$ cat src/rtl/cmp_seq_driver_if.sv
`timescale 1ns/1ps
`default_nettype none
// ============================================================================
// cmp_seq_driver_if
// ----------------------------------------------------------------------------
// Bundles the three buses around cmp_seq_driver:
//   req_* : operand-pair request handshake (valid/ready, A, B)
//   cmp_* : drive/sense lines of the 8-bit ALU comparator
//   rsp_* : classified-result handshake (valid/ready, lt/eq/gt/err, y)
// Modports:
//   master : the environment (requester, comparator, result consumer)
//   slave  : the cmp_seq_driver block itself
// Parameters:
//   WIDTH  : operand / comparator data width
// Revision: 1.0 - initial release
// ============================================================================
interface cmp_seq_driver_if #(
  parameter int unsigned WIDTH = 8
);
  // request side
  logic             req_valid_in;
  logic             req_ready_out;
  logic [WIDTH-1:0] req_a_in;
  logic [WIDTH-1:0] req_b_in;
  // comparator side
  logic [WIDTH-1:0] cmp_a_out;
  logic [WIDTH-1:0] cmp_b_out;
  logic             cmp_en_n_out;
  logic [WIDTH-1:0] cmp_y_in;
  logic             cmp_carry_in;
  logic             cmp_zero_in;
  // response side
  logic             rsp_valid_out;
  logic             rsp_ready_in;
  logic             rsp_lt_out;
  logic             rsp_eq_out;
  logic             rsp_gt_out;
  logic [WIDTH-1:0] rsp_y_out;
  logic             rsp_err_out;

  modport master (
    output req_valid_in, req_a_in, req_b_in,
    output cmp_y_in, cmp_carry_in, cmp_zero_in,
    output rsp_ready_in,
    input  req_ready_out,
    input  cmp_a_out, cmp_b_out, cmp_en_n_out,
    input  rsp_valid_out, rsp_lt_out, rsp_eq_out, rsp_gt_out, rsp_y_out, rsp_err_out
  );

  modport slave (
    input  req_valid_in, req_a_in, req_b_in,
    input  cmp_y_in, cmp_carry_in, cmp_zero_in,
    input  rsp_ready_in,
    output req_ready_out,
    output cmp_a_out, cmp_b_out, cmp_en_n_out,
    output rsp_valid_out, rsp_lt_out, rsp_eq_out, rsp_gt_out, rsp_y_out, rsp_err_out
  );
endinterface
`default_nettype wire

$ cat src/rtl/cmp_seq_driver.sv
`timescale 1ns/1ps
`default_nettype none
// ============================================================================
// cmp_seq_driver
// ----------------------------------------------------------------------------
// Sequential initiator for the ALU comparator. Accepts an operand pair,
// drives it onto the comparator for SETTLE cycles, samples the carry/zero
// flags, and returns a one-hot less/equal/greater class (or an error when
// the flags are contradictory). Keeps saturating per-class hit counters.
//
// Ports:
//   clk_in      : clock, rising edge
//   rst_n_in    : asynchronous active-low reset
//   bus         : cmp_seq_driver_if.slave (req_*, cmp_*, rsp_* signals)
//   cnt_clr_in  : synchronous clear of all hit counters
//   cnt_lt_out  : saturating count of "less" results
//   cnt_eq_out  : saturating count of "equal" results
//   cnt_gt_out  : saturating count of "greater" results
// Parameters:
//   WIDTH  : operand width (must match the interface instance)
//   SETTLE : comparator settle cycles, 1..15
//   CNT_W  : hit counter width
// Revision: 1.0 - initial release
// ============================================================================
module cmp_seq_driver #(
  parameter int unsigned WIDTH  = 8,
  parameter int unsigned SETTLE = 1,
  parameter int unsigned CNT_W  = 16
) (
  input  logic             clk_in,
  input  logic             rst_n_in,
  cmp_seq_driver_if.slave  bus,
  input  logic             cnt_clr_in,
  output logic [CNT_W-1:0] cnt_lt_out,
  output logic [CNT_W-1:0] cnt_eq_out,
  output logic [CNT_W-1:0] cnt_gt_out
);

  typedef enum logic [1:0] {
    IDLE   = 2'd0,
    DRIVE  = 2'd1,
    SAMPLE = 2'd2,
    HOLD   = 2'd3
  } state_t;

  // Counter reaches 0 after SETTLE cycles in DRIVE.
  localparam logic [3:0] SETTLE_LOAD = 4'(SETTLE - 1);

  state_t           state_q, state_d;
  logic [3:0]       settle_q, settle_d;
  logic [WIDTH-1:0] a_q, a_d;
  logic [WIDTH-1:0] b_q, b_d;
  logic             en_n_q, en_n_d;
  logic             valid_q, valid_d;
  logic             lt_q, lt_d;
  logic             eq_q, eq_d;
  logic             gt_q, gt_d;
  logic             err_q, err_d;
  logic [WIDTH-1:0] y_q, y_d;
  logic [CNT_W-1:0] cnt_lt_q, cnt_lt_d;
  logic [CNT_W-1:0] cnt_eq_q, cnt_eq_d;
  logic [CNT_W-1:0] cnt_gt_q, cnt_gt_d;

  function automatic logic [CNT_W-1:0] sat_inc(input logic [CNT_W-1:0] v);
    return (&v) ? v : v + CNT_W'(1);
  endfunction

  always_comb begin
    state_d  = state_q;
    settle_d = settle_q;
    a_d      = a_q;
    b_d      = b_q;
    en_n_d   = en_n_q;
    valid_d  = valid_q;
    lt_d     = lt_q;
    eq_d     = eq_q;
    gt_d     = gt_q;
    err_d    = err_q;
    y_d      = y_q;
    cnt_lt_d = cnt_lt_q;
    cnt_eq_d = cnt_eq_q;
    cnt_gt_d = cnt_gt_q;

    case (state_q)
      IDLE: begin
        // Ready is implied by IDLE, so valid alone completes the handshake.
        if (bus.req_valid_in) begin
          a_d      = bus.req_a_in;
          b_d      = bus.req_b_in;
          en_n_d   = 1'b0;
          settle_d = SETTLE_LOAD;
          state_d  = DRIVE;
        end
      end
      DRIVE: begin
        if (settle_q == 4'd0) begin
          state_d = SAMPLE;
        end else begin
          settle_d = settle_q - 4'd1;
        end
      end
      SAMPLE: begin
        y_d   = bus.cmp_y_in;
        lt_d  = bus.cmp_carry_in & ~bus.cmp_zero_in;
        eq_d  = bus.cmp_zero_in  & ~bus.cmp_carry_in;
        gt_d  = ~bus.cmp_carry_in & ~bus.cmp_zero_in;
        err_d = bus.cmp_carry_in & bus.cmp_zero_in;
        if (lt_d) cnt_lt_d = sat_inc(cnt_lt_q);
        if (eq_d) cnt_eq_d = sat_inc(cnt_eq_q);
        if (gt_d) cnt_gt_d = sat_inc(cnt_gt_q);
        valid_d = 1'b1;
        en_n_d  = 1'b1;
        state_d = HOLD;
      end
      HOLD: begin
        if (bus.rsp_ready_in) begin
          valid_d = 1'b0;
          state_d = IDLE;
        end
      end
      default: state_d = IDLE;
    endcase

    // Clear overrides any increment taken in the same cycle.
    if (cnt_clr_in) begin
      cnt_lt_d = '0;
      cnt_eq_d = '0;
      cnt_gt_d = '0;
    end
  end

  always_ff @(posedge clk_in or negedge rst_n_in) begin
    if (!rst_n_in) begin
      state_q  <= IDLE;
      settle_q <= 4'd0;
      a_q      <= '0;
      b_q      <= '0;
      en_n_q   <= 1'b1;
      valid_q  <= 1'b0;
      lt_q     <= 1'b0;
      eq_q     <= 1'b0;
      gt_q     <= 1'b0;
      err_q    <= 1'b0;
      y_q      <= '0;
      cnt_lt_q <= '0;
      cnt_eq_q <= '0;
      cnt_gt_q <= '0;
    end else begin
      state_q  <= state_d;
      settle_q <= settle_d;
      a_q      <= a_d;
      b_q      <= b_d;
      en_n_q   <= en_n_d;
      valid_q  <= valid_d;
      lt_q     <= lt_d;
      eq_q     <= eq_d;
      gt_q     <= gt_d;
      err_q    <= err_d;
      y_q      <= y_d;
      cnt_lt_q <= cnt_lt_d;
      cnt_eq_q <= cnt_eq_d;
      cnt_gt_q <= cnt_gt_d;
    end
  end

  assign bus.req_ready_out = (state_q == IDLE);
  assign bus.cmp_a_out     = a_q;
  assign bus.cmp_b_out     = b_q;
  assign bus.cmp_en_n_out  = en_n_q;
  assign bus.rsp_valid_out = valid_q;
  assign bus.rsp_lt_out    = lt_q;
  assign bus.rsp_eq_out    = eq_q;
  assign bus.rsp_gt_out    = gt_q;
  assign bus.rsp_err_out   = err_q;
  assign bus.rsp_y_out     = y_q;
  assign cnt_lt_out        = cnt_lt_q;
  assign cnt_eq_out        = cnt_eq_q;
  assign cnt_gt_out        = cnt_gt_q;

endmodule
`default_nettype wire

$ cat src/flat_wrapper.sv
// flat-port wrapper written by rule: the top's interface ports become plain ports
module cmp_seq_driver_flat 
#(
  parameter int unsigned WIDTH  = 8,
  parameter int unsigned SETTLE = 1,
  parameter int unsigned CNT_W  = 16
)
  (clk_in, rst_n_in, cnt_clr_in, cnt_lt_out, cnt_eq_out, cnt_gt_out, bus_req_valid_in, bus_req_a_in, bus_req_b_in, bus_cmp_y_in, bus_cmp_carry_in, bus_cmp_zero_in, bus_rsp_ready_in, bus_req_ready_out, bus_cmp_a_out, bus_cmp_b_out, bus_cmp_en_n_out, bus_rsp_valid_out, bus_rsp_lt_out, bus_rsp_eq_out, bus_rsp_gt_out, bus_rsp_y_out, bus_rsp_err_out);
  cmp_seq_driver_if #(.WIDTH(WIDTH)) bus_i ();
  input  logic clk_in;
  input  logic rst_n_in;
  input  logic cnt_clr_in;
  output logic [CNT_W-1:0] cnt_lt_out;
  output logic [CNT_W-1:0] cnt_eq_out;
  output logic [CNT_W-1:0] cnt_gt_out;
  input wire logic [$bits(bus_i.req_valid_in)-1:0] bus_req_valid_in;
  input wire logic [$bits(bus_i.req_a_in)-1:0] bus_req_a_in;
  input wire logic [$bits(bus_i.req_b_in)-1:0] bus_req_b_in;
  input wire logic [$bits(bus_i.cmp_y_in)-1:0] bus_cmp_y_in;
  input wire logic [$bits(bus_i.cmp_carry_in)-1:0] bus_cmp_carry_in;
  input wire logic [$bits(bus_i.cmp_zero_in)-1:0] bus_cmp_zero_in;
  input wire logic [$bits(bus_i.rsp_ready_in)-1:0] bus_rsp_ready_in;
  output wire logic [$bits(bus_i.req_ready_out)-1:0] bus_req_ready_out;
  output wire logic [$bits(bus_i.cmp_a_out)-1:0] bus_cmp_a_out;
  output wire logic [$bits(bus_i.cmp_b_out)-1:0] bus_cmp_b_out;
  output wire logic [$bits(bus_i.cmp_en_n_out)-1:0] bus_cmp_en_n_out;
  output wire logic [$bits(bus_i.rsp_valid_out)-1:0] bus_rsp_valid_out;
  output wire logic [$bits(bus_i.rsp_lt_out)-1:0] bus_rsp_lt_out;
  output wire logic [$bits(bus_i.rsp_eq_out)-1:0] bus_rsp_eq_out;
  output wire logic [$bits(bus_i.rsp_gt_out)-1:0] bus_rsp_gt_out;
  output wire logic [$bits(bus_i.rsp_y_out)-1:0] bus_rsp_y_out;
  output wire logic [$bits(bus_i.rsp_err_out)-1:0] bus_rsp_err_out;
  assign bus_i.req_valid_in = bus_req_valid_in;
  assign bus_i.req_a_in = bus_req_a_in;
  assign bus_i.req_b_in = bus_req_b_in;
  assign bus_i.cmp_y_in = bus_cmp_y_in;
  assign bus_i.cmp_carry_in = bus_cmp_carry_in;
  assign bus_i.cmp_zero_in = bus_cmp_zero_in;
  assign bus_i.rsp_ready_in = bus_rsp_ready_in;
  assign bus_req_ready_out = bus_i.req_ready_out;
  assign bus_cmp_a_out = bus_i.cmp_a_out;
  assign bus_cmp_b_out = bus_i.cmp_b_out;
  assign bus_cmp_en_n_out = bus_i.cmp_en_n_out;
  assign bus_rsp_valid_out = bus_i.rsp_valid_out;
  assign bus_rsp_lt_out = bus_i.rsp_lt_out;
  assign bus_rsp_eq_out = bus_i.rsp_eq_out;
  assign bus_rsp_gt_out = bus_i.rsp_gt_out;
  assign bus_rsp_y_out = bus_i.rsp_y_out;
  assign bus_rsp_err_out = bus_i.rsp_err_out;
  cmp_seq_driver #(.WIDTH(WIDTH), .SETTLE(SETTLE), .CNT_W(CNT_W)) u_core (.clk_in(clk_in), .rst_n_in(rst_n_in), .bus(bus_i), .cnt_clr_in(cnt_clr_in), .cnt_lt_out(cnt_lt_out), .cnt_eq_out(cnt_eq_out), .cnt_gt_out(cnt_gt_out));
endmodule
$ cat config.mk
export PLATFORM = asap7
export DESIGN_NAME = cmp_seq_driver_flat
export DESIGN_NICKNAME = d
export VERILOG_FILES = /design/src/rtl/cmp_seq_driver_if.sv /design/src/rtl/cmp_seq_driver.sv /design/src/flat_wrapper.sv
export SDC_FILE = /design/constraint.sdc
export NUM_CORES = 1
export LEC_CHECK = 0
export ABC_AREA = 1
export BUFFER_PORTS_ARGS = -buffer_cell BUFx2_ASAP7_75t_R
export CAP_MARGIN = 30
export CORE_MARGIN = 2.5
export CORE_UTILIZATION = 50
export CORNER = BC
export DETAILED_ROUTE_END_ITERATION = 10
export GPL_TIMING_DRIVEN = 0
export PLACE_DENSITY = 0.83
export SLEW_MARGIN = 30
export SYNTH_ARGS = -nofsm -noshare
export SYNTH_HDL_FRONTEND = slang
export SYNTH_SLANG_ARGS = --single-unit
$ cat constraint.sdc
# times in ps, capacitances in fF
create_clock -name clk_in -period 276 [get_ports clk_in]
set_input_delay 13.8 -clock clk_in [delete_from_list [all_inputs] [get_ports clk_in]]
set_output_delay 13.8 -clock clk_in [all_outputs]
set_load 2 [all_outputs]
# --- Yosys cells after proc, flatten, opt, wreduce, memory -nomap -nowiden ---
# Index checks and enable logic that the tools add are counted.
word_totals:
  latchBits: 0
  in_bits: 31
  output_inout_bits: 79
  wordCells: 77
  ramBits: 0
  mem_bits_ro: 0
  memories: 0
  register_bits: 84
op_classes:
  n_eq_ne: 10
  n_mul: 0
  mux: 23
  n_reduce_logical: 20
  order_cmp: 0
  div_mod_pow: 0
  addsub: 4
  bitwise: 6
  shift: 0
ops:
  columns: ["operator", "n"]
  rows:
  - ["2-to-1 mux 16 bit", 12]
  - ["adder 16 x 1 -> 16 bit, second input constant", 3]
  - ["AND reduction 16 bit", 3]
  - ["AND reduction 3 bit", 5]
  - ["nonzero test 2 bit", 7]
  - ["!= test 2 bit, second input constant", 6]
  - ["2-to-1 mux 4 bit", 2]
  - ["one-hot mux 2 bit (4 select lines)", 1]
  - ["one-hot mux 4 bit (2 select lines)", 1]
  - ["2-to-1 mux 2 bit", 3]
  - ["AND reduction 2 bit", 3]
  - ["AND 1 bit", 4]
  - ["equality test 2 bit, second input constant", 2]
  - ["logical NOT 4 bit", 1]
  - ["one-hot mux 1 bit (2 select lines)", 2]
  - ["subtractor 4 x 1 -> 4 bit, second input constant", 1]
  - ["equality test 2 x 1 -> 1 bit, second input constant", 1]
  - ["logical NOT 2 bit", 1]
  - ["2-to-1 mux 1 bit", 2]
  - ["!= test 2 x 1 -> 1 bit, second input constant", 1]
  - ["inverter 1 bit", 2]

# --- Longest topological paths before layout ---
# Gate-level depths: netlist of run 1.
logic_depth:
  ltp_word: 5
  depth_mapped: 10
  ltp_nobuf: 9

# --- Worst setup path before layout of run 1 ---
# Ideal clock, no wire load.
synth_timing:
  path_type: "reg2reg"
  startpoint: "register u_core.cnt_lt_q[0], in the netlist u_core.cnt_lt_out[0]"
  endpoint: "register u_core.cnt_lt_q[10], in the netlist u_core.cnt_lt_out[10]"
  path_buffers: 0
  arrival_time_ps: 186.1
  path_slack_ps: 74.6
  required_time_ps: 260.7
  stages_incl_launch_ff: 7
  path_cell_list: "DFFASRHQNx1 > NOR2x2 > NAND2x2 > NOR3x1 > AOI21x1 > NAND2x2 > OAI21x1"
synth_via:
  elab_chain_len: 5
  word_cells_on_any_way: 8
  classes_between: "1 x add/sub; 1 x eq/ne; 4 x mux; 2 x reduce/logical"
synth_rtl:
  columns: ["item", "line", "source"]
  rows:
  - ["from (decl)", "cmp_seq_driver.sv:60", "logic [CNT_W-1:0] cnt_lt_q, cnt_lt_d;"]
  - ["from (signal assigned)", "cmp_seq_driver.sv:160", "cnt_lt_q <= cnt_lt_d;"]
  - ["adder 16 x 1 -> 16 bit", "cmp_seq_driver.sv:65", "return (&v) ? v : v + CNT_W'(1);"]
  - ["2-to-1 mux 16 bit", "cmp_seq_driver.sv:65", null]
  - ["2-to-1 mux 16 bit", "cmp_seq_driver.sv:108", "if (lt_d) cnt_lt_d = sat_inc(cnt_lt_q);"]
  - ["2-to-1 mux 16 bit", "cmp_seq_driver.sv:84", "case (state_q)"]
  - ["2-to-1 mux 16 bit", "cmp_seq_driver.sv:125", "if (cnt_clr_in) begin"]
# Parallel ways exist; a longest one is shown, timed or not. The select of a mux whose other input is x is not followed.
# A chain may end at the register's enable or synchronous reset.

# --- Worst setup path after layout of run 1 ---
layout_timing:
  startpoint: "register u_core.cnt_lt_q[1], in the netlist u_core.cnt_lt_out[1]"
  endpoint: "register u_core.cnt_lt_q[8], in the netlist u_core.cnt_lt_out[8]"
# Same word-level chain as after synthesis.

==> results of run 1 <==
flip-flops by register name, summed over array words and instances (netlist names):
register / count
u_core.bus.rsp_err_out: 1
u_core.cnt_lt_out: 16
u_core.bus.cmp_en_n_out: 1
u_core.state_q: 2
u_core.bus.rsp_eq_out: 1
u_core.cnt_eq_out: 16
u_core.bus.cmp_a_out: 8
u_core.bus.rsp_y_out: 8
u_core.bus.rsp_valid_out: 1
u_core.bus.cmp_b_out: 8
u_core.bus.rsp_gt_out: 1
u_core.settle_q: 4
u_core.cnt_gt_out: 16
u_core.bus.rsp_lt_out: 1
metal layers:
layer / routed length (µm) / track usage (%) / vias up
M1: - / - / 2346
M2: 603 / 14.3 / 3209
M3: 871 / 14.7 / 300
M4: 165 / 2.31 / 94
M5: 96 / 2.76 / 0
M6: 0 / 0 / 0
M7: 0 / 0 / -
report_power, final:
group	switching, mW	leakage (nW)	internal, mW
Sequential	0.0887	8.89	0.478
Clock	0.186	1.43	0.122
Combinational	0.385	39.5	0.357
Total	0.659	49.9	0.956
through the flow:
stage	util [%]	total power, mW	instance area (µm²)
2_1_floorplan	-	1.02	82.2
3_3_place_gp	61.2	1.19	92.7
3_5_place_dp	61.6	1.20	93.4
4_1_cts	67.3	1.62	102
5_1_grt	67.3	1.67	102
6_report	67.3	1.62	102
worst register-to-register path, delay by kind of cell, from the launching register on:
kind,cells,stage delay [ps]
compound gates,2,46
simple gates,4,74
flops,1,60
buf+inv,1,30
worst paths after layout:
path / start / endpoint / slack, ps / cells after the start
setup / recovery: u_core.cnt_lt_out[1] / u_core.cnt_lt_out[8] / 54 / 7
hold / removal: cnt_clr_in / u_core.cnt_eq_out[6] / 3 / 4
setup reg to reg: u_core.cnt_lt_out[1] / u_core.cnt_lt_out[8] / 54 / 7
hold reg to reg: u_core.settle_q[3] / u_core.settle_q[3] / 39 / 1
max in group asynchronous: rst_n_in / u_core.bus.cmp_en_n_out / 173 / 7
min in group asynchronous: rst_n_in / u_core.cnt_gt_out[13] / 11 / 5
repair_timing:
item / CTS / global route
resized for setup: 0 / 0
hold buffers: 88 / 0
setup buffers: 0 / 0
hold endpoints to repair: 77 / 0
kinds of logic after synthesis:
logic type / synth area share, %
and+or+nand+nor: 31.0
AOI/OAI and AO/OA: 17.1
buffers and inverters: 7.81
DFF: 40.5
xor gates and xnor gates: 3.47
other: 0.0557
Yosys cell counts, types with 5 or more instances:
master,number,share of area (%)
AND2x2,13,1.4
AND3x1,9,1.0
AO21x1,39,4.3
AOI21x1,20,3.0
BUFx2,10,0.93
DFFASRHQNx1,84,41
INVx1,100,5.6
INVx2,5,0.37
NAND2x1,99,11
NAND2x2,13,2.4
NOR2x1,104,12
NOR2x2,9,1.7
OA21x2,6,0.78
OAI21x1,58,8.6
XOR2x2,16,3.3
layout make-up:
class	count	share of cell area, %
clock buffer	10	1.13
clock inverter	6	1.04
inverter	107	4.73
timing repair buffer	198	14.7
sequential	84	31.2
tap	90	2.57
multi-input combinational	400	39.8
buffer	14	1.29
tie	84	3.60
==> tab_implementation.tex, run 1 <==
\begin{tabular}{lr}
\hline
Metric & Value \\
\hline
\multicolumn{2}{l}{\textbf{Run status}} \\
\quad Run status & finished, final reports clean \\
\multicolumn{2}{l}{\textbf{Die}} \\
\quad X dimension of the die & 17.5 µm \\
\quad Starting utilization of the core area & 51.8\% \\
\quad Total Die Area & 307 µm² \\
\quad Placeable Area & 152 µm² \\
\quad DIE HEIGHT & 17.5 µm \\
\quad Number of top-level design ports & 110 \\
\quad Number of placement rows & 45 \\
\multicolumn{2}{l}{\textbf{Critical path}} \\
\quad Cell Chain, Critical Path & NOR2x2 > NAND2x2 > NOR2x2 > NAND2x1 > OAI21x1 > BUFx6f > OAI21x1 \\
\quad Kind of cell adding the most delay to the critical path & simple AND/OR/NAND/NOR gates \\
\quad Path type of the worst setup path & flop to flop \\
\quad Crit path max-delay cell type & DFFASRHQNx1 \\
\quad Kind of start point of the critical path & flop \\
\quad CP Data Required Time & 312 ps \\
\quad Critical path capture point type & flop \\
\quad Crit path buffers/inverters & 1 \\
\quad Crit path arrival time & 258 ps \\
\quad Worst stage delay on the critical path & 60 ps \\
\quad Peak fanout along the critical path & 10 \\
\multicolumn{2}{l}{\textbf{Final layout}} \\
\quad Count of non-filler cells in the finished layout & 993 \\
\quad Area grow syn2layout & 29.8\% \\
\quad Ratio of cells with drive above 1 in the final layout & 32.6\% \\
\quad Most common cell after layout, fill and taps aside & BUFx2 \\
\quad Leading cell types in the layout, fill and taps excluded & 205 x BUFx2, 104 x NOR2x1, 100 x INVx1 \\
\quad Antenna diode instance count & 0 \\
\quad Area occupied by multi-input gates & 40.5 µm² \\
\quad Final nets & 929 \\
\quad Number of filler instances in the final layout & 860 \\
\quad Area of all sequential standard cells & 31.8 µm² \\
\multicolumn{2}{l}{\textbf{Clock tree}} \\
\quad Clock tree root driver cell & BUFx4 \\
\quad Sink Count & 84 \\
\quad CTS tree & built \\
\quad Number of buffers on the longest clock path & 2 \\
\quad Clock input transition at the sequential cells of the worst setup and hold paths & 22 ps \\
\quad Clock buffer count from CTS & 9 \\
\quad Later-pin clock latency in the skew report & 50 ps \\
\quad H-tree levels & 3 \\
\multicolumn{2}{l}{\textbf{Drt}} \\
\quad Via Count & 5,949 \\
\quad Via count normalized by instance count & 5.99 \\
\quad Number of iterations in the first detailed-routing pass & 3 \\
\quad Total Routed Length & 1740 µm \\
\quad Routed length per placed instance & 1.75 µm \\
\quad DRC violation count after routing & 0 \\
\quad Post-detailed-route count of antenna-violating nets & 0 \\
\quad Number of DRC violations after detailed-routing iteration 0 & 77 \\
\multicolumn{2}{l}{\textbf{STA}} \\
\quad Final cycle utilization of the critical path & 80.6\% \\
\quad Sum of negative setup slack & 0 ps \\
\quad Slack of the critical path & 53.5 ps \\
\quad Worst-case hold slack & 2.85 ps \\
\quad Timing-limited maximum frequency & 4.49 GHz \\
\quad Final count of negative-setup-slack endpoints & 0 \\
\quad Relative slew slack & 70.8\% \\
\quad Final worst clock skew & 3.54 ps \\
\quad Minimum period implied by the final worst setup slack & 222 ps \\
\quad Setup repair after global routing missed its margin & false \\
\quad Slew at the pin closest to its max-slew limit & 93.4 ps \\
\quad Final Hold Fails & 0 \\
\quad Number of slew-limit violations in the final report & 0 \\
\multicolumn{2}{l}{\textbf{Synthesis}} \\
\quad Dominant synthesized flop cell & DFFASRHQNx1 \\
\quad Sequential element share of the synthesized area & 40.5\% \\
\quad Average cell area after synthesis & 0.130 µm² \\
\quad Cell area after synthesis & 78.6 µm² \\
\quad Number of storage elements in the synthesis netlist & 84 \\
\quad Library cells used by synthesis & 29 \\
\quad Ys Warns & 1 \\
\quad Share of synthesized flip-flops with an asynchronous set or reset & 100\% \\
\quad Cells after Synth & 606 \\
\multicolumn{2}{l}{\textbf{Global route}} \\
\quad Vias in the first global route & 5,668 \\
\quad Pin count of the biggest net entering global routing & 42 \\
\quad GRT Residual Overflow & 0 \\
\quad First-pass GRT wire length & 2770 µm \\
\quad GRT Total Usage & 7.02\% \\
\multicolumn{2}{l}{\textbf{Min path}} \\
\quad Class of the worst hold path & primary input to flop \\
\multicolumn{2}{l}{\textbf{Place}} \\
\quad Final HPWL from detailed placement & 1310 µm \\
\quad Port Buffers & 108 \\
\quad Global placement routability congestion & 0.548 \\
\quad Count of placed standard cells including taps & 889 \\
\quad Worst slack, placed & 58.3 ps \\
\multicolumn{2}{l}{\textbf{Power}} \\
\quad Worst IR Drop VDD & 6.19 mV \\
\quad Total leakage power & 49.9 nW \\
\quad Power per cell area & 15,800 mW/mm² \\
\multicolumn{2}{l}{\textbf{Job}} \\
\quad Number of maximum-capacitance constraint violations & 0 \\
\hline
\end{tabular}
Note: power is estimated with default switching activity, not from simulation.
==> run 2: changes to the inputs <==
clock period = 220 ps   (was 276 ps; I/O delays follow)
==> run 2 against run 1 <==
- total power increased by 27%
- clock skew increased by 0.17 ps
- wire length increased by 0.86%
- die area unchanged
- via count increased by 0.49%
- global-route usage about the same
- critical path type unchanged
- largest cell class unchanged
- largest power group unchanged
- highest routed layer unchanged
==> tab_implementation.tex, run 2 (synthesis results as in run 1) <==
\begin{tabular}{lr}
\hline
Metric & Value \\
\hline
\multicolumn{2}{l}{\textbf{Place}} \\
\quad Final HPWL from detailed placement & 1310 µm (unchanged) \\
\quad Port Buffers & 108 (unchanged) \\
\quad Placed standard-cell area & 93.4 µm² (unchanged) \\
\quad Global placement routability congestion & 0.548 (unchanged) \\
\quad Worst slack, placed & 2.28 ps (-56.0 ps) \\
\multicolumn{2}{l}{\textbf{Global route}} \\
\quad GRT Residual Overflow & 0 (unchanged) \\
\quad First-pass GRT wire length & 2770 µm (+0.25\%) \\
\quad Vias in the first global route & 5,689 (+0.37\%) \\
\quad GRT Total Usage & 7.03\% (+0.0090 points) \\
\quad Pin count of the biggest net entering global routing & 42 (unchanged) \\
\multicolumn{2}{l}{\textbf{Critical path}} \\
\quad Cell Chain, Critical Path & NOR2x2 > NAND2x2 > NOR3x1 > AOI21x1 > NAND2x2 > OAI21x1 \\
\quad Peak fanout along the critical path & 9 (-1) \\
\quad Kind of cell adding the most delay to the critical path & simple AND/OR/NAND/NOR gates \\
\quad Worst reg2reg startpoint & u\_core.cnt\_eq\_out[0] \\
\quad Number of gates on the worst path with buffers counted & 6 (-1) \\
\quad Register-to-register setup slack & 7 ps (-46 ps) \\
\quad Crit path max-delay cell type & DFFASRHQNx1 \\
\quad Worst stage delay on the critical path & 59 ps (about the same) \\
\quad Kind of start point of the critical path & flop \\
\quad Path type of the worst setup path & flop to flop \\
\quad Crit path buffers/inverters & 0 (-1) \\
\quad Capture point of the worst reg-to-reg path & u\_core.cnt\_eq\_out[10] \\
\quad Cells on worst reg2reg path & 6 (-1) \\
\quad Critical path capture point type & flop \\
\quad Critical path's most frequent cell & NAND2x2 \\
\quad CP Data Required Time & 256 ps (-56 ps) \\
\quad Crit path arrival time & 248 ps (-10 ps) \\
\multicolumn{2}{l}{\textbf{STA}} \\
\quad Timing-limited maximum frequency & 4.70 GHz (+4.6\%) \\
\quad Final Hold Fails & 0 (unchanged) \\
\quad Slew at the pin closest to its max-slew limit & 81.8 ps (-11.6 ps) \\
\quad Relative slew slack & 74.4\% (+3.6 points) \\
\quad Worst-case hold slack & 2.85 ps (-0.00239 ps) \\
\quad Final worst clock skew & 3.71 ps (+0.170 ps) \\
\quad Final cycle utilization of the critical path & 96.7\% (+16 points) \\
\quad Number of slew-limit violations in the final report & 0 (unchanged) \\
\quad Final count of negative-setup-slack endpoints & 0 (unchanged) \\
\quad Minimum period implied by the final worst setup slack & 213 ps (-9.78 ps) \\
\quad Slack of the critical path & 7.28 ps (-46.2 ps) \\
\multicolumn{2}{l}{\textbf{Power}} \\
\quad Power share of the sequential group & 34.7\% (-0.4 points) \\
\quad Total leakage power & 51.0 nW (+2.3\%) \\
\quad Internal power of the cells & 1.22 mW (+27\%) \\
\quad Worst IR Drop VDD & 7.77 mV (+25\%) \\
\quad Power per cell area & 19,800 mW/mm² (+25\%) \\
\quad Power share of the combinational group & 46.5\% (+0.6 points) \\
\quad Switching Power & 831 µW (+26\%) \\
\quad Total design power & 2.05 mW (+27\%) \\
\quad Clock group share of total power & 18.8\% (-0.3 points) \\
\quad Switching share of power & 40.6\% (-0.25 points) \\
\multicolumn{2}{l}{\textbf{Drt}} \\
\quad Number of iterations in the first detailed-routing pass & 4 (+1) \\
\quad Total Routed Length & 1750 µm (+0.86\%) \\
\quad Routed length per placed instance & 1.74 µm (-0.74\%) \\
\quad Post-detailed-route count of antenna-violating nets & 0 (unchanged) \\
\quad Via Count & 5,978 (+0.49\%) \\
\quad Via count normalized by instance count & 5.92 (-1.1\%) \\
\quad Number of DRC violations after detailed-routing iteration 0 & 86 (+12\%) \\
\quad DRC violation count after routing & 0 (unchanged) \\
\multicolumn{2}{l}{\textbf{Die}} \\
\quad Starting utilization of the core area & 51.8\% (unchanged) \\
\quad Number of top-level design ports & 110 (unchanged) \\
\quad Total Die Area & 307 µm² (unchanged) \\
\quad X dimension of the die & 17.5 µm (unchanged) \\
\quad DIE HEIGHT & 17.5 µm (unchanged) \\
\quad Number of placement rows & 45 (unchanged) \\
\quad Placeable Area & 152 µm² (unchanged) \\
\multicolumn{2}{l}{\textbf{Job}} \\
\quad Number of maximum-capacitance constraint violations & 0 (unchanged) \\
\multicolumn{2}{l}{\textbf{Min path}} \\
\quad Hold wc startpoint & bus\_req\_valid\_in \\
\quad Class of the worst hold path & primary input to flop \\
\quad Endpoint, Worst Hold & u\_core.bus.cmp\_en\_n\_out \\
\quad Hold path cells & 5 (+1) \\
\multicolumn{2}{l}{\textbf{Clock tree}} \\
\quad Clock tree root driver cell & BUFx4 \\
\quad CTS tree & built \\
\quad Sink Count & 84 (unchanged) \\
\quad Number of buffers on the longest clock path & 2 (unchanged) \\
\quad H-tree levels & 3 (unchanged) \\
\quad Clock buffer count from CTS & 9 (unchanged) \\
\quad Clock input transition at the sequential cells of the worst setup and hold paths & 22 ps (about the same) \\
\quad Later-pin clock latency in the skew report & 50 ps (about the same) \\
\multicolumn{2}{l}{\textbf{Final layout}} \\
\quad Post-route standard cell area excluding fillers & 103 µm² (+1.4\%) \\
\quad Most common cell after layout, fill and taps aside & BUFx2 \\
\quad Area grow syn2layout & 31.7\% \\
\quad Leading cell types in the layout, fill and taps excluded & 208 x BUFx2, 103 x NOR2x1, 100 x INVx1 \\
\quad Antenna diode instance count & 0 (unchanged) \\
\quad Final nets & 945 (+1.7\%) \\
\quad Ratio of cells with drive above 1 in the final layout & 33.8\% (+1.3 points) \\
\multicolumn{2}{l}{\textbf{Run status}} \\
\quad Run status & finished, final reports clean \\
\hline
\end{tabular}
[run 2: cell count changes in the layout (fill, tap and decap cells not counted)]
cell    previous run  this run
NOR2x2             9        10
NOR2x1           104       103
BUFx3              3        15
BUFx2            205       208
BUFx6f             1         2
[run 2: timing repair]
item	in CTS	in global routing
endpoints found under the hold margin	78	1
setup buffers	2	11
setup endpoints to repair	6	23
hold buffers	90	1
pin swaps	1	1
resized for setup	0	1
[run 2: area by class of cell]
type | instances | area [µm²]
multi-input combinational | 400 | 40.6
tie | 84 | 3.67
timing repair buffer | 214 | 16.4
inverter | 107 | 4.83
clock buffer | 10 | 1.15
clock inverter | 6 | 1.06
sequential | 84 | 31.8
buffer | 14 | 1.31
fill | 851 | 48.1
tap | 90 | 2.62
[run 2: metrics by stage]
step | util (%) | std cells | TNS [ps]
2_1_floorplan | - | 689 | 0
3_3_place_gp | 61.2 | 887 | 0
3_5_place_dp | 61.6 | 889 | 0
4_1_cts | 67.5 | 997 | 0
5_1_grt | 68.3 | 1009 | -0.593
6_report | 68.3 | 1009 | 0
[run 2: worst reg2reg max path: stages, from the launching register on]
cell and delay, ps:
DFFASRHQNx1 59, NOR2x2 22, NAND2x2 21, NOR3x1 19
AOI21x1 42, NAND2x2 24, OAI21x1 13
[run 2: worst max-delay path by stage]
stage	from	to	slack (ps)
after detailed placement	u_core.cnt_lt_out[0]	u_core.cnt_lt_out[11]	2
after global routing	u_core.cnt_gt_out[0]	u_core.cnt_gt_out[11]	-0.4
after floorplan	u_core.cnt_lt_out[0]	u_core.cnt_lt_out[10]	19
after global placement	u_core.cnt_lt_out[0]	u_core.cnt_lt_out[10]	3
final	u_core.cnt_eq_out[0]	u_core.cnt_eq_out[10]	7
after CTS	u_core.cnt_lt_out[1]	u_core.cnt_lt_out[6]	0.2
[run 2: layer usage]
metal | routed length, µm | share of wire, % | track usage, %
M2 | 607 | 35 | 14.3
M3 | 881 | 50 | 14.7
M4 | 162 | 9.2 | 2.31
M5 | 100 | 5.7 | 2.89
M6 | 0 | 0 | 0
M7 | 0 | 0 | 0
[run 2: power groups by stage]
stage | Clock, mW | Sequential, mW | Combinational [mW]
2_1_floorplan | 0 | 0.713 | 0.573
3_3_place_gp | 0 | 0.723 | 0.776
3_5_place_dp | 0 | 0.724 | 0.787
4_1_cts | 0.391 | 0.710 | 0.935
5_1_grt | 0.406 | 0.718 | 1.00
6_report | 0.385 | 0.710 | 0.953
==> run 3: changes to the inputs <==
BUFFER_PORTS_ARGS = -buffer_cell BUFx4_ASAP7_75t_R   (was -buffer_cell BUFx2_ASAP7_75t_R)
SLEW_MARGIN = 25   (was 30)
==> run 3 against run 2 <==
- critical path depth grew 1
- highest routed layer unchanged
- non-clock buffer count down 25
- critical path type unchanged
- register-to-register slack better by 2 ps
- combinational power is 3.3% lower
- count of clock-buffer cells in the layout up 2
- sequential power about the same
- critical endpoint is now u_core.cnt_gt_out[2]
- largest power group unchanged
- core utilization rose by 0.29 points
- first-iteration DRC count grew 34%
==> tab_implementation.tex, run 3 (synthesis results as in run 1) <==
\begin{tabular}{lr}
\hline
Metric & Value \\
\hline
\multicolumn{2}{l}{\textbf{Place}} \\
\quad Final HPWL from detailed placement & 1370 µm (+4.5\%) \\
\quad Port Buffers & 108 (unchanged) \\
\quad Placed standard-cell area & 95.8 µm² (+2.7\%) \\
\quad Global placement routability congestion & 0.563 (+2.8\%) \\
\multicolumn{2}{l}{\textbf{STA}} \\
\quad Final cycle utilization of the critical path & 95.8\% (-0.87 points) \\
\quad Final worst clock skew & 3.90 ps (+0.187 ps) \\
\quad Sum of negative setup slack & 0 ps (unchanged) \\
\quad Number of slew-limit violations in the final report & 0 (unchanged) \\
\quad Final Hold Fails & 0 (unchanged) \\
\quad Minimum period implied by the final worst setup slack & 211 ps (-1.91 ps) \\
\quad Final count of negative-setup-slack endpoints & 0 (unchanged) \\
\quad Worst-case hold slack & 2.75 ps (-0.102 ps) \\
\quad Slew at the pin closest to its max-slew limit & 194 ps (+112 ps) \\
\quad Setup repair after global routing missed its margin & false \\
\quad Relative slew slack & 39.4\% (-35 points) \\
\quad Timing-limited maximum frequency & 4.74 GHz (+0.91\%) \\
\multicolumn{2}{l}{\textbf{Power}} \\
\quad Power share of the combinational group & 45.8\% (-0.7 points) \\
\quad Total leakage power & 52.9 nW (+3.8\%) \\
\quad Power per cell area & 19,400 mW/mm² (-2.2\%) \\
\quad Power share of the sequential group & 35.5\% (+0.8 points) \\
\quad Switching Power & 785 µW (-5.5\%) \\
\quad Internal power of the cells & 1.23 mW (+0.77\%) \\
\quad Worst IR Drop VDD & 7.72 mV (-0.72\%) \\
\quad Clock group share of total power & 18.7\% (about the same) \\
\quad Total design power & 2.01 mW (-1.8\%) \\
\quad Switching share of power & 39.0\% (-1.5 points) \\
\multicolumn{2}{l}{\textbf{Clock tree}} \\
\quad Sink Count & 84 (unchanged) \\
\quad CTS tree & built \\
\quad Later-pin clock latency in the skew report & 49 ps (-2 ps) \\
\quad Number of buffers on the longest clock path & 2 (unchanged) \\
\quad Clock tree root driver cell & BUFx4 \\
\quad Clock input transition at the sequential cells of the worst setup and hold paths & 21 ps (about the same) \\
\quad Clock buffer count from CTS & 9 (unchanged) \\
\quad H-tree levels & 3 (unchanged) \\
\multicolumn{2}{l}{\textbf{Min path}} \\
\quad Class of the worst hold path & primary input to flop \\
\quad Hold path cells & 4 (-1) \\
\quad Endpoint, Worst Hold & u\_core.bus.cmp\_a\_out[5] \\
\quad Hold wc startpoint & bus\_req\_a\_in[5] \\
\multicolumn{2}{l}{\textbf{Critical path}} \\
\quad Cells on worst reg2reg path & 7 (+1) \\
\quad Peak fanout along the critical path & 10 (+1) \\
\quad Crit path buffers/inverters & 1 (+1) \\
\quad Kind of start point of the critical path & flop \\
\quad Capture point of the worst reg-to-reg path & u\_core.cnt\_gt\_out[2] \\
\quad Crit path arrival time & 247 ps (about the same) \\
\quad Worst reg2reg startpoint & u\_core.cnt\_gt\_out[0] \\
\quad Register-to-register setup slack & 9 ps (+2 ps) \\
\quad CP Data Required Time & 257 ps (about the same) \\
\quad Path type of the worst setup path & flop to flop \\
\quad Crit path max-delay cell type & DFFASRHQNx1 \\
\quad Worst stage delay on the critical path & 55 ps (-4 ps) \\
\quad Cell Chain, Critical Path & NOR2x2 > NAND2x1 > NOR2x2 > AOI21x1 > BUFx3 > NAND2x2 > OAI21x1 \\
\quad Critical path's most frequent cell & NOR2x2 \\
\quad Kind of cell adding the most delay to the critical path & simple AND/OR/NAND/NOR gates \\
\quad Critical path capture point type & flop \\
\multicolumn{2}{l}{\textbf{Final layout}} \\
\quad Area grow syn2layout & 32.2\% \\
\quad Most common cell after layout, fill and taps aside & BUFx4 \\
\quad Antenna diode instance count & 0 (unchanged) \\
\quad Ratio of cells with drive above 1 in the final layout & 32.0\% (-1.9 points) \\
\quad Final nets & 920 (-2.6\%) \\
\quad Number of filler instances in the final layout & 810 (-4.8\%) \\
\quad Post-route standard cell area excluding fillers & 104 µm² (+0.42\%) \\
\quad Leading cell types in the layout, fill and taps excluded & 117 x BUFx4, 103 x NOR2x1, 100 x INVx1 \\
\quad Area of all sequential standard cells & 31.8 µm² (unchanged) \\
\quad Area occupied by multi-input gates & 40.6 µm² (unchanged) \\
\multicolumn{2}{l}{\textbf{Die}} \\
\quad DIE HEIGHT & 17.5 µm (unchanged) \\
\quad X dimension of the die & 17.5 µm (unchanged) \\
\quad Number of top-level design ports & 110 (unchanged) \\
\quad Placeable Area & 152 µm² (unchanged) \\
\quad Number of placement rows & 45 (unchanged) \\
\quad Starting utilization of the core area & 51.8\% (unchanged) \\
\quad Total Die Area & 307 µm² (unchanged) \\
\multicolumn{2}{l}{\textbf{Drt}} \\
\quad Routed length per placed instance & 1.84 µm (+6.2\%) \\
\quad Post-detailed-route count of antenna-violating nets & 0 (unchanged) \\
\quad DRC violation count after routing & 0 (unchanged) \\
\quad Via count normalized by instance count & 6.04 (+2.0\%) \\
\quad WL M4 & 152 µm (-6.2\%) \\
\quad Via Count & 5,945 (-0.55\%) \\
\quad Number of DRC violations after detailed-routing iteration 0 & 115 (+34\%) \\
\quad WL M3 & 974 µm (+11\%) \\
\quad Total Routed Length & 1820 µm (+3.6\%) \\
\quad Routed length on M2 & 609 µm (+0.33\%) \\
\quad Number of iterations in the first detailed-routing pass & 4 (unchanged) \\
\multicolumn{2}{l}{\textbf{Global route}} \\
\quad Global-route track usage on M3 & 15.6\% (+0.92 points) \\
\quad Pin count of the biggest net entering global routing & 85 (+100\%) \\
\quad Vias in the first global route & 5,762 (+1.3\%) \\
\quad M4 Use GR & 2.40\% (+0.090 points) \\
\quad GRT Residual Overflow & 0 (unchanged) \\
\quad GRT Total Usage & 7.17\% (+0.14 points) \\
\quad Busiest metal layer after global routing & M3 \\
\quad First-pass GRT wire length & 2850 µm (+2.8\%) \\
\quad M2 usage & 14.3\% (+0.078 points) \\
\multicolumn{2}{l}{\textbf{Job}} \\
\quad Number of maximum-capacitance constraint violations & 0 (unchanged) \\
\multicolumn{2}{l}{\textbf{Run status}} \\
\quad Run status & finished, final reports clean \\
\hline
\end{tabular}
## run 3: area by class of cell
class / instances / area share [%]
Multi-Input combinational cell: 400 / 39.1
Sequential cell: 84 / 30.6
Timing Repair Buffer: 189 / 16.6
Inverter: 107 / 4.64
Tie cell: 84 / 3.54
Tap cell: 90 / 2.53
Clock buffer: 12 / 1.35
Buffer: 14 / 1.26
Clock inverter: 4 / 0.351
## run 3: metrics by stage
stage | instances | util (%) | worst slack [ps]
floorplan | 689 | - | 18.6
global placement | 887 | 63.2 | 4.65
detailed placement | 887 | 63.2 | 0.549
CTS | 967 | 67.6 | 1.34
global route | 984 | 68.6 | 4.09
finish | 984 | 68.6 | 9.19
## run 3: worst max-delay path by stage
stage / startpoint / endpoint / cells after the start
final: u_core.cnt_gt_out[0] / u_core.cnt_gt_out[2] / 7
after global routing: u_core.cnt_gt_out[0] / u_core.cnt_gt_out[2] / 7
after CTS: u_core.cnt_lt_out[0] / u_core.cnt_lt_out[14] / 7
after detailed placement: u_core.cnt_eq_out[0] / u_core.cnt_eq_out[13] / 7
after global placement: u_core.cnt_lt_out[0] / u_core.cnt_lt_out[9] / 6
after floorplan: u_core.cnt_lt_out[0] / u_core.cnt_lt_out[10] / 6
## run 3: per-layer routing
layer	up-vias	share of wire (%)
M3	317	54
M2	3211	34
M7	-	0
M5	0	4.3
M1	2328	-
M6	0	0
M4	89	8.4
## run 3: power by group through the flow
stage / logic, mW / clock network, mW / registers, mW
after floorplan: 0.573 / 0 / 0.713
after global placement: 0.856 / 0 / 0.721
after detailed placement: 0.865 / 0 / 0.725
after CTS: 0.910 / 0.383 / 0.712
after global routing: 0.964 / 0.396 / 0.720
final: 0.922 / 0.376 / 0.713
## run 3: repair_timing
action                     CTS  global route
setup buffers                3             7
gates resized for setup      0             1
hold buffers                61            10
pin swaps                    2             1
setup endpoints to repair   16            14
hold endpoints to repair    74            10
## run 3: worst min-delay path, cell delays in order
cell and delay (ps):
BUFx2 11, BUFx4 17, BUFx2 13, AO21x1 14
